$ cat config.mk
export PLATFORM = ihp-sg13g2
export DESIGN_NAME = spi_rtc_ctrl
export DESIGN_NICKNAME = d
export VERILOG_FILES = /design/src/rtl/spi_rtc_ctrl.sv
export SDC_FILE = /design/constraint.sdc
export NUM_CORES = 1
export LEC_CHECK = 0
export BUFFER_PORTS_ARGS = -buffer_cell sg13g2_buf_2
export CORE_MARGIN = 25
export CORE_UTILIZATION = 30
export DETAILED_ROUTE_END_ITERATION = 16
export GPL_TIMING_DRIVEN = 0
export PLACE_DENSITY = 0.58
export SLEW_MARGIN = 20
export SYNTH_ARGS = -nofsm -noshare
export SYNTH_HDL_FRONTEND = slang
export SYNTH_SLANG_ARGS = --single-unit
$ cat constraint.sdc
create_clock -name phi2 -period 1.8 [get_ports phi2]
set_clock_uncertainty 0.2 [all_clocks]
set_input_delay 0.09 -clock phi2 [delete_from_list [all_inputs] [get_ports phi2]]
set_output_delay 0.09 -clock phi2 [all_outputs]
set_load 0.005 [all_outputs]
$ cat src/rtl/spi_rtc_ctrl.sv
// spi_rtc_ctrl: cartridge-bus mapped SPI master for an RTC chip.
// Registers at cart_a[7:3] = 5'b10111: 0 DATA, 1 CTRL/STATUS, 2 DIV, 3-7 read 8'hFF.
// SPI mode 0, MSB first; each sck half-period lasts DIV+1 phi2 cycles.
// Optional feature macro: SPI_RTC_AUTO_RD_EN -- an idle DATA read starts a
// transfer of 8'hFF so the next RX byte can be fetched with reads alone.
module spi_rtc_ctrl #(
    parameter int unsigned DIV_W = 8
) (
    input  logic       phi2,
    input  logic       reset_n,
    input  logic       cctl_n,
    input  logic       r_w,
    input  logic [7:0] cart_a,
    input  logic [7:0] cart_d_in,
    output logic [7:0] cart_d_out,
    output logic       cart_d_oe,
    output logic       sck,
    output logic       mosi,
    input  logic       miso,
    output logic       sel_n,
    output logic       busy
);

    typedef enum logic [1:0] {
        IDLE,
        LOW,
        HIGH
    } state_t;

    state_t           state;
    logic [7:0]       shift;
    logic [7:0]       rx;
    logic [2:0]       bit_cnt;
    logic [DIV_W-1:0] div_reg;
    logic [DIV_W-1:0] div_work;
    logic [DIV_W-1:0] cnt;
    logic             cs_en;
    logic             ovr;

    logic             hit;
    logic [2:0]       off;
    logic             wr_data;
    logic             wr_ctrl;
    logic             wr_div;
    logic             start;
    logic [7:0]       start_byte;
    logic [DIV_W-1:0] div_wr;
    logic [7:0]       div_rd;

    assign hit     = ~cctl_n & (cart_a[7:3] == 5'b10111);
    assign off     = cart_a[2:0];
    assign wr_data = hit & ~r_w & (off == 3'd0);
    assign wr_ctrl = hit & ~r_w & (off == 3'd1);
    assign wr_div  = hit & ~r_w & (off == 3'd2);

`ifdef SPI_RTC_AUTO_RD_EN
    logic rd_data;
    assign rd_data    = hit & r_w & (off == 3'd0);
    assign start      = wr_data | rd_data;
    assign start_byte = wr_data ? cart_d_in : 8'hFF;
`else
    assign start      = wr_data;
    assign start_byte = cart_d_in;
`endif

    // Bus-width adaptation of the divider register for any DIV_W.
    generate
        if (DIV_W > 8) begin : g_div_wide
            assign div_wr = {{(DIV_W-8){1'b0}}, cart_d_in};
            assign div_rd = div_reg[7:0];
        end else if (DIV_W == 8) begin : g_div_byte
            assign div_wr = cart_d_in;
            assign div_rd = div_reg;
        end else begin : g_div_narrow
            assign div_wr = cart_d_in[DIV_W-1:0];
            assign div_rd = {{(8-DIV_W){1'b0}}, div_reg};
        end
    endgenerate

    assign cart_d_oe = hit & r_w;
    assign sel_n     = ~cs_en;

    // Read-data mux from the current register values.
    always_comb begin
        cart_d_out = 8'hFF;
        case (off)
            3'd0:    cart_d_out = rx;
            3'd1:    cart_d_out = {busy, ovr, 5'b0, cs_en};
            3'd2:    cart_d_out = div_rd;
            default: cart_d_out = 8'hFF;
        endcase
    end

    // Register writes, overrun tracking and the SPI shift FSM.
    // miso is shifted into the LSB on the rising sck edge and the next TX bit
    // (now at shift[7]) is driven on the falling edge; this keeps one shift
    // register for both directions without losing untransmitted TX bits.
    always_ff @(posedge phi2 or negedge reset_n) begin
        if (!reset_n) begin
            state    <= IDLE;
            busy     <= 1'b0;
            sck      <= 1'b0;
            mosi     <= 1'b0;
            cs_en    <= 1'b0;
            ovr      <= 1'b0;
            div_reg  <= '0;
            div_work <= '0;
            cnt      <= '0;
            rx       <= 8'hFF;
            shift    <= '0;
            bit_cnt  <= '0;
        end else begin
            if (wr_ctrl) begin
                if (cart_d_in[7]) begin
                    ovr <= 1'b0;
                end else if (busy) begin
                    ovr <= 1'b1;
                end
                if (!busy) begin
                    cs_en <= cart_d_in[0];
                end
            end else if (wr_data && busy) begin
                ovr <= 1'b1;
            end

            if (wr_div) begin
                div_reg <= div_wr;
            end

            case (state)
                IDLE: begin
                    if (start) begin
                        shift    <= start_byte;
                        div_work <= div_reg;
                        busy     <= 1'b1;
                        mosi     <= start_byte[7];
                        cnt      <= '0;
                        bit_cnt  <= '0;
                        state    <= LOW;
                    end
                end
                LOW: begin
                    if (cnt == div_work) begin
                        cnt   <= '0;
                        sck   <= 1'b1;
                        shift <= {shift[6:0], miso};
                        state <= HIGH;
                    end else begin
                        cnt <= cnt + 1'b1;
                    end
                end
                HIGH: begin
                    if (cnt == div_work) begin
                        cnt     <= '0;
                        sck     <= 1'b0;
                        bit_cnt <= bit_cnt + 3'd1;
                        if (bit_cnt == 3'd7) begin
                            busy  <= 1'b0;
                            rx    <= shift;
                            state <= IDLE;
                        end else begin
                            mosi  <= shift[7];
                            state <= LOW;
                        end
                    end else begin
                        cnt <= cnt + 1'b1;
                    end
                end
                default: state <= IDLE;
            endcase
        end
    end

endmodule

==> results of run 1 <==
placed cells by master, fill, tap and decap left out, types with 3 or more instances in the layout:
cell type / n
dfrbpq_1: 49
o21ai_1: 40
buf_2: 35
buf_1: 28
nand2_1: 28
inv_1: 20
nand2b_1: 16
dlygate4sd3_1: 15
mux2_1: 14
nor2_1: 10
buf_4: 10
xnor2_1: 9
nor2b_1: 8
a221oi_1: 8
a21oi_1: 7
nand4_1: 7
nand3_1: 7
a22oi_1: 7
and4_1: 5
or2_1: 4
nor3_1: 4
and3_1: 3
and2_1: 3
buf_8: 3
report_power, final:
group | switching, mW | total [mW] | internal, mW
Combinational | 0.153 | 0.311 | 0.158
Sequential | 0.102 | 1.72 | 1.62
Clock | 0.252 | 0.447 | 0.194
metrics by stage:
| stage | setup WS, ps | area (um^2) | utilization [%] | instances | power, mW |
|---|---|---|---|---|---|
| 3_5_place_dp | -264.0 | 5140 | 34.18 | 323 | 2.029 |
| 4_1_cts | 12.01 | 5587 | 37.15 | 356 | 2.485 |
| 6_report | 124.3 | 5592 | 37.19 | 356 | 2.480 |
| 2_1_floorplan | 382.9 | 4703 | - | 271 | 1.906 |
| 3_3_place_gp | -42.46 | 5002 | 33.27 | 304 | 2.008 |
| 5_1_grt | 12.61 | 5592 | 37.19 | 356 | 2.586 |
worst paths after layout:
check                      endpoint
setup / recovery              cs_en
hold / removal                  ovr
setup reg to reg              cs_en
hold reg to reg               rx[4]
max in group asynchronous     rx[3]
min in group asynchronous  state[1]
cell type report:
| cell class | instances | area share (%) |
|---|---|---|
| flip-flops and latches | 50 | 43.84 |
| clock inverters | 6 | 0.5840 |
| plain buffers | 11 | 2.174 |
| repair buffers | 71 | 13.04 |
| clock buffers | 9 | 2.336 |
| inverters | 14 | 1.363 |
| multi-input cells | 195 | 36.66 |
per-layer routing:
metal	global-route usage [%]	up-vias
Metal1	-	1163
Metal2	11.84	1015
Metal3	6.601	38
Metal4	0	0
Metal5	0	-
worst max-delay path, stage by stage:
cell           delay (ps)
buf_2                  50
nor2b_2               110
nand4_1               270
nor3_1                200
nand2_1                80
dlygate4sd3_1         380
o21ai_1                40
dlygate4sd3_1         380
state kept, by name, summed over array words and instances, names as in the netlist:
signal and cells:
bit_cnt 3, busy 1, cnt 8, cs_en 1
div_rd 8, div_work 8, mosi 1, ovr 1
rx 8, sck 1, shift 8, state 2
repair_timing:
item                                    4_1_cts  5_1_grt
endpoints found under the setup margin       13       12
hold buffers                                 15        0
pin swaps                                     1        1
resized for setup                             0        3
endpoints found under the hold margin        21        0
setup buffers                                 3        1
logic make-up (layout without fill, tap and decap cells):
family,after synthesis,in the layout,share of synthesized area [%]
and+or+nand+nor,107,107,21.37
AOI/OAI and AO/OA,65,65,14.00
DFF,50,50,52.09
buffers and inverters,26,111,4.360
muxes,14,14,5.402
xor gates and xnor gates,9,9,2.778
==> impl_metrics.py, run 1 <==
metrics = {
    "status": {
        "outcome": "finished clean",
    },
    "synth": {
        "yosysMostFrequentCell": "dfrbpq_1",
        "synthTopCellsByArea": "dfrbpq_1 (52%), o21ai_1 (7.7%), mux2_1 (5.4%)",
        "synth_top_area_cell": "dfrbpq_1",
        "synth_nets": 292,
        "syn_inst": 271,
        "synth_ff_type": "dfrbpq_1",
        "yosys-top-cells-count": "dfrbpq_1 (50), o21ai_1 (40), nand2_1 (28)",
        "synth-seq-cells": 50,
        "ys_warn_count": 1,
        "synth_top_area_share_pct": 52.09,
        "synth.distinct_cells": 34,
        "synth.avg_cell_area_um2": 17.35,
        "syn_area_mm2": 0.004703,
        "yosysSeqAreaShare_pct": 52.09,
    },
    "floorplanning": {
        "start_util_pct": 31.27,
        "die-width_um": 175.2,
        "die_h_um": 175.2,
        "core-area_mm2": 0.01504,
        "n_tap_cell": 0,
        "rows": 32,
        "dieArea_mm2": 0.03070,
        "io_pins": 34,
    },
    "routing": {
        "wl_per_cell_um": 27.72,
        "routed-wl-metal3_um": 3906,
        "drc": 0,
        "routed-wl-metal4_um": 214,
        "viasPerCell": 6.225,
        "finalWirelength_um": 9868,
        "ant_nets": 0,
        "wl_metal2_um": 5748,
        "drt_first_pass_iters": 4,
        "vias": 2216,
        "routed.top_layer": "Metal4",
        "drtIter0Drc": 136,
    },
    "finish": {
        "seqCellArea_mm2": 0.002451,
        "area_growth_pct": 18.90,
        "final_layout_size_suffix_gt1_share_pct": 16.85,
        "nFillCells": 965,
        "diodes": 0,
        "nNetsFinal": 373,
        "multi_input_area_mm2": 0.002050,
    },
    "job": {
        "maxCapViolCount": 0,
    },
    "critical_path": {
        "crit_type": "in -> reg",
        "r2r_setup_slack_ps": 130,
        "reg2reg_from": "busy",
        "endpoint_kind": "flip-flop",
        "startpoint": "cart_a[7]",
        "required_ps": 1720,
        "crit_path_max_fanout": 4,
        "reg2reg_depth": 6,
        "crit_arrival_ps": 1600,
        "start_kind": "primary input",
    },
    "grt": {
        "grtUsageTotal_pct": 4.464,
        "first_global_vias": 2311,
        "grt_max_degree": 9,
        "overflow": 0,
        "antenna_found_initial": 0,
        "grt_pass1_wl_um": 15490,
    },
    "placed_design": {
        "dpl.hpwl_um": 7740,
        "place_congestion": 0.4601,
        "port_buffers": 33,
    },
    "clock_network": {
        "numCtsBuffers": 9,
        "cts-root-buf": "buf_4",
        "cts.sinks": 50,
        "ctsHtreeMaxLevel": 3,
        "cts.clk_slew.worst_paths_ps": 50,
        "cts_buffer_depth": 2,
        "cts_tree": "done",
        "clkLatencyLatePin_ps": 240,
    },
    "timing": {
        "slew_headroom_pct": 88.08,
        "tightest_slew_ps": 298.8,
        "worst_hold_slack_ps": 30.62,
        "finalCritPeriodShare_pct": 93.10,
        "rsz0062_at_grt": "false",
        "min_period_ps": 1676,
        "slew_violations": 0,
        "setup_tns_ps": 0,
        "drv_fanout": 0,
        "fmax_mhz": 596.8,
        "setup_viol": 0,
        "hold_viol_final": 0,
    },
    "power": {
        "vdd_drop_max_uv": 4978,
        "powerDensity_mw_per_mm2": 443.5,
        "total_leakage_power_nw": 617.3,
    },
    "min_path": {
        "hold_depth": 4,
        "worstHoldStart": "cart_a[0]",
        "hp-class": "in -> reg",
    },
}
Note: power is estimated with default switching activity, not from simulation.
==> run 2, diff against run 1 <==
Settings changed: ABC_AREA set to 0, MAX_ROUTING_LAYER set to Metal4.
==> run 2 against run 1 <==
Effect of this change: via count rose by 0.45%; clock-buffer cell count did not move; combinational power barely moved; sequential cell count did not move; total power barely moved; critical endpoint unchanged; cell count did not move; first-iteration DRC count fell by 5.1%; register-to-register slack barely moved.
==> impl_metrics.py, run 2 (synthesis gave the netlist of run 1 again) <==
metrics = {
    "finish": {
        "final_cell_mix": "dfrbpq_1 (49), o21ai_1 (40), buf_2 (35)",
        "diodes": 0,
        "area_growth_pct": 18.90,
        "utilization_pct": 37.19,
        "final_common_cell": "dfrbpq_1",
        "nFillCells": 965,
        "nNetsFinal": 373,
        "final_layout_size_suffix_gt1_share_pct": 16.85,
    },
    "grt": {
        "antenna_found_initial": 0,
        "overflow": 0,
        "grt_max_degree": 9,
        "grtUsageTotal_pct": 6.199,
        "grt_pass1_wl_um": 15510,
        "first_global_vias": 2319,
    },
    "power": {
        "powerDensity_mw_per_mm2": 443.5,
        "total_leakage_power_nw": 617.3,
        "vdd_drop_max_uv": 4966,
    },
    "timing": {
        "slew_violations": 0,
        "setup_viol": 0,
        "min_period_ps": 1696,
        "finalCritPeriodShare_pct": 94.20,
        "rsz0062_at_grt": "false",
        "slew_headroom_pct": 87.76,
        "hold_viol_final": 0,
        "fmax_mhz": 589.7,
        "tightest_slew_ps": 306.9,
        "drv_fanout": 0,
        "setup_tns_ps": 0,
    },
    "critical_path": {
        "reg2reg_from": "cnt[5]",
        "crit_path_max_fanout": 4,
        "endpoint_kind": "flip-flop",
        "crit_arrival_ps": 1620,
        "start_kind": "primary input",
        "reg2reg_depth": 6,
        "crit_type": "in -> reg",
        "r2r_setup_slack_ps": 130,
        "required_ps": 1720,
        "reg2reg_to": "rx[0]",
    },
    "routing": {
        "drc": 0,
        "ant_nets": 0,
        "viasPerCell": 6.253,
        "vias": 2226,
        "drtIter0Drc": 129,
        "finalWirelength_um": 9925,
        "drt_first_pass_iters": 4,
        "wl_per_cell_um": 27.88,
    },
    "clock_network": {
        "cts-root-buf": "buf_4",
        "cts.sinks": 50,
        "cts.clk_slew.worst_paths_ps": 50,
        "ctsHtreeMaxLevel": 3,
        "cts_tree": "done",
        "cts_buffer_depth": 2,
        "numCtsBuffers": 9,
        "clkLatencyLatePin_ps": 240,
    },
    "floorplanning": {
        "die-width_um": 175.2,
        "die_h_um": 175.2,
        "core-area_mm2": 0.01504,
        "n_tap_cell": 0,
        "rows": 32,
        "io_pins": 34,
        "dieArea_mm2": 0.03070,
        "start_util_pct": 31.27,
    },
    "min_path": {
        "worstHoldStart": "cart_a[1]",
        "hp-class": "in -> reg",
        "hold_depth": 5,
        "min_to": "ovr",
    },
    "status": {
        "outcome": "finished clean",
    },
    "job": {
        "maxCapViolCount": 0,
    },
    "placed_design": {
        "port_buffers": 33,
        "place_congestion": 0.5644,
        "dpl.hpwl_um": 7740,
    },
}
-- run 2: final cells by class --
class,instances,area (um^2),area share [%]
clock inverter,6,32.66,0.5840
multi-input combinational,195,2050,36.66
buffer,11,121.6,2.174
clock buffer,9,130.6,2.336
sequential,50,2451,43.84
timing repair buffer,71,729.4,13.04
inverter,14,76.20,1.363
-- run 2: how the worst max path moves through the flow --
stage | slack (ps) | cells after the start | to | from
2_1_floorplan | 380 | 6 | busy | cnt[0]
3_3_place_gp | -40 | 7 | shift[5] | cart_a[2]
3_5_place_dp | -260 | 7 | div_work[7] | cart_a[7]
4_1_cts | 10 | 8 | shift[1] | cnt[0]
5_1_grt | 10 | 6 | rx[6] | cnt[5]
6_report | 100 | 8 | cs_en | cart_a[7]
-- run 2: critical path, stage by stage --
cell	delay (ps)
buf_2	50
nor2b_2	110
nand4_1	280
nor3_1	200
nand2_1	80
dlygate4sd3_1	380
o21ai_1	40
dlygate4sd3_1	380
-- run 2: per-stage QoR --
step | total power [mW] | area (um^2) | hold WS [ps] | worst slack [ps] | cells
3_3_place_gp | 2.008 | 5002 | 63.01 | -42.46 | 304
5_1_grt | 2.586 | 5592 | 23.39 | 12.61 | 356
2_1_floorplan | 1.906 | 4703 | -14.43 | 382.9 | 271
4_1_cts | 2.485 | 5587 | 13.69 | 12.01 | 356
3_5_place_dp | 2.029 | 5140 | 65.81 | -264.0 | 323
6_report | 2.480 | 5592 | 29.23 | 104.3 | 356
-- run 2: report_power, final --
group	switching (mW)	internal, mW
registers	0.101	1.62
logic	0.154	0.158
clock network	0.251	0.194
total	0.507	1.97
-- run 2: layer usage --
layer	track usage (%)	vias to the layer above	routed length (um)
Metal3	6.590	44	3893
Metal1	-	1165	-
Metal5	-	-	0
Metal2	11.90	1017	5770
Metal4	0	0	261
-- run 2: timing repair --
| action | in CTS | in global routing |
|---|---|---|
| pin swaps | 1 | 1 |
| setup buffers | 3 | 1 |
| hold buffers | 15 | 0 |
| gates resized for setup | 0 | 3 |
| endpoints found under the setup margin | 13 | 12 |
| endpoints found under the hold margin | 21 | 0 |
==> run 3, diff against run 2 <==
Settings changed: PLACE_DENSITY 0.58 to unset, PLACE_DENSITY_LB_ADDON set to 0.1.
Clock period 1.8 ns to 1.7 ns, I/O delays scaled along.
==> run 3 against run 2 <==
Effect of this change: sequential cell count stayed put; cell count is 0.56% lower; sequential power rose by 6%; combinational power increased by 4%; worst hold slack better by 12 ps; via count is 4.2% lower; critical path type unchanged.
==> impl_metrics.py, run 3 (synthesis gave the netlist of run 1 again) <==
metrics = {
    "critical_path": {
        "crit_path_frequent_cell": "dlygate4sd3_1",
        "endpoint_kind": "flip-flop",
        "required_ps": 1620,
        "cpLargestDelayFamily": "buffers and inverters",
        "critPathSlowestCell": "dlygate4sd3_1",
        "crit_arrival_ps": 1560,
        "crit_path_max_fanout": 4,
        "cp.buffers_inverters": 3,
        "crit_type": "in -> reg",
        "slowest_delay_ps": 380,
        "worstPathCellList": "buf_2 -> nor2b_2 -> nand4_1 -> nor3_2 -> nand2_1 -> dlygate4sd3_1 -> o21ai_1 -> dlygate4sd3_1",
        "start_kind": "primary input",
    },
    "status": {
        "outcome": "finished clean",
    },
    "clock_network": {
        "cts_buffer_depth": 2,
        "cts.clk_slew.worst_paths_ps": 50,
        "cts.sinks": 50,
        "cts_tree": "done",
        "cts-root-buf": "buf_4",
        "clkLatencyLatePin_ps": 230,
        "ctsHtreeMaxLevel": 3,
        "numCtsBuffers": 9,
    },
    "routing": {
        "drc": 0,
        "drt_first_pass_iters": 4,
        "vias": 2133,
        "ant_nets": 0,
        "viasPerCell": 6.025,
        "finalWirelength_um": 10080,
        "wl_per_cell_um": 28.48,
        "drtIter0Drc": 113,
    },
    "timing": {
        "rsz0062_at_grt": "false",
        "tightest_slew_ps": 322.5,
        "fmax_mhz": 608.4,
        "slew_violations": 0,
        "setup_ws_ps": 56.32,
        "finalCritPeriodShare_pct": 96.69,
        "setup_viol": 0,
        "hold_viol_final": 0,
        "drv_fanout": 0,
        "slew_headroom_pct": 87.14,
        "worst_hold_slack_ps": 41.35,
        "min_period_ps": 1644,
    },
    "placed_design": {
        "placed_area_mm2": 0.005133,
        "dp_worst_setup_slack_ps": -465.3,
        "dpl.hpwl_um": 7918,
        "port_buffers": 33,
        "place_congestion": 0.5696,
    },
    "floorplanning": {
        "rows": 32,
        "die-width_um": 175.2,
        "io_pins": 34,
        "n_tap_cell": 0,
        "dieArea_mm2": 0.03070,
        "core-area_mm2": 0.01504,
        "die_h_um": 175.2,
        "start_util_pct": 31.27,
    },
    "power": {
        "vdd_drop_max_uv": 5102,
        "powerDensity_mw_per_mm2": 470.2,
        "total_leakage_power_nw": 614.4,
    },
    "finish": {
        "final_common_cell": "dfrbpq_1",
        "fin_area_mm2": 0.005596,
        "nFillCells": 971,
        "area_growth_pct": 18.98,
        "diodes": 0,
        "final_cell_mix": "dfrbpq_1 (45), o21ai_1 (40), buf_2 (36)",
        "final_layout_size_suffix_gt1_share_pct": 18.93,
        "nNetsFinal": 371,
        "utilization_pct": 37.21,
    },
    "grt": {
        "first_global_vias": 2285,
        "antenna_found_initial": 0,
        "grt_pass1_wl_um": 15560,
        "overflow": 0,
        "grt_max_degree": 9,
        "grtUsageTotal_pct": 6.300,
    },
    "job": {
        "maxCapViolCount": 0,
    },
    "min_path": {
        "hp-class": "in -> reg",
    },
}
==> run 3: cell types whose count changed in the layout (fill, tap and decap cells not counted), sizes merged <==
cell  before  now
buf       76   74
==> run 3: timing repair <==
item	4_1_cts	5_1_grt
hold buffers	15	0
setup endpoints to repair	24	13
setup buffers	3	1
gates resized for setup	3	7
endpoints found under the hold margin	20	0
pin swaps	1	2
==> run 3: metrics by stage <==
stage / std cells / TNS, ps / total power, mW
after floorplan: 271 / 0 / 2.018
after global placement: 304 / -3419 / 2.135
after detailed placement: 322 / -6894 / 2.148
after CTS: 355 / 0 / 2.640
after global routing: 354 / 0 / 2.748
final: 354 / 0 / 2.631
==> run 3: path summary, 6_finish.rpt <==
kind | from | cells past startpoint | slack [ps] | to
worst min register to register | shift[6] | 1 | 80 | rx[6]
min in group asynchronous | reset_n | 3 | 340 | div_work[6]
worst max-delay path | cart_a[7] | 8 | 60 | cs_en
worst max register to register | busy | 6 | 90 | cs_en
max in group asynchronous | reset_n | 5 | 400 | rx[5]
worst min-delay path | cart_a[0] | 4 | 40 | ovr
==> run 3: worst register-to-register path, delay by kind of cell, from the launching register on <==
kind,cells,stage delay [ps]
compound gates,1,40
buf+inv,2,750
flops,1,200
simple gates,3,290
==> run 3: routing by layer <==
| layer | routed length [um] | vias up | track usage [%] |
|---|---|---|---|
| Metal5 | 0 | - | - |
| Metal2 | 5621 | 951 | 11.43 |
| Metal3 | 4313 | 24 | 7.120 |
| Metal1 | - | 1158 | - |
| Metal4 | 147 | 0 | 0.1158 |
==> run 3: power breakdown <==
part           internal, mW  switching, mW
Clock                 0.206          0.269
Combinational         0.165          0.158
Sequential             1.72          0.110
==> run 3: final cells by class <==
class / instances / area (um^2) / share of cell area, %
flip-flops and latches: 50 / 2459 / 43.94
multi-input cells: 195 / 2059 / 36.80
repair buffers: 70 / 723.9 / 12.94
clock buffers: 9 / 130.6 / 2.335
plain buffers: 10 / 114.3 / 2.043
inverters: 14 / 76.20 / 1.362
clock inverters: 6 / 32.66 / 0.5837
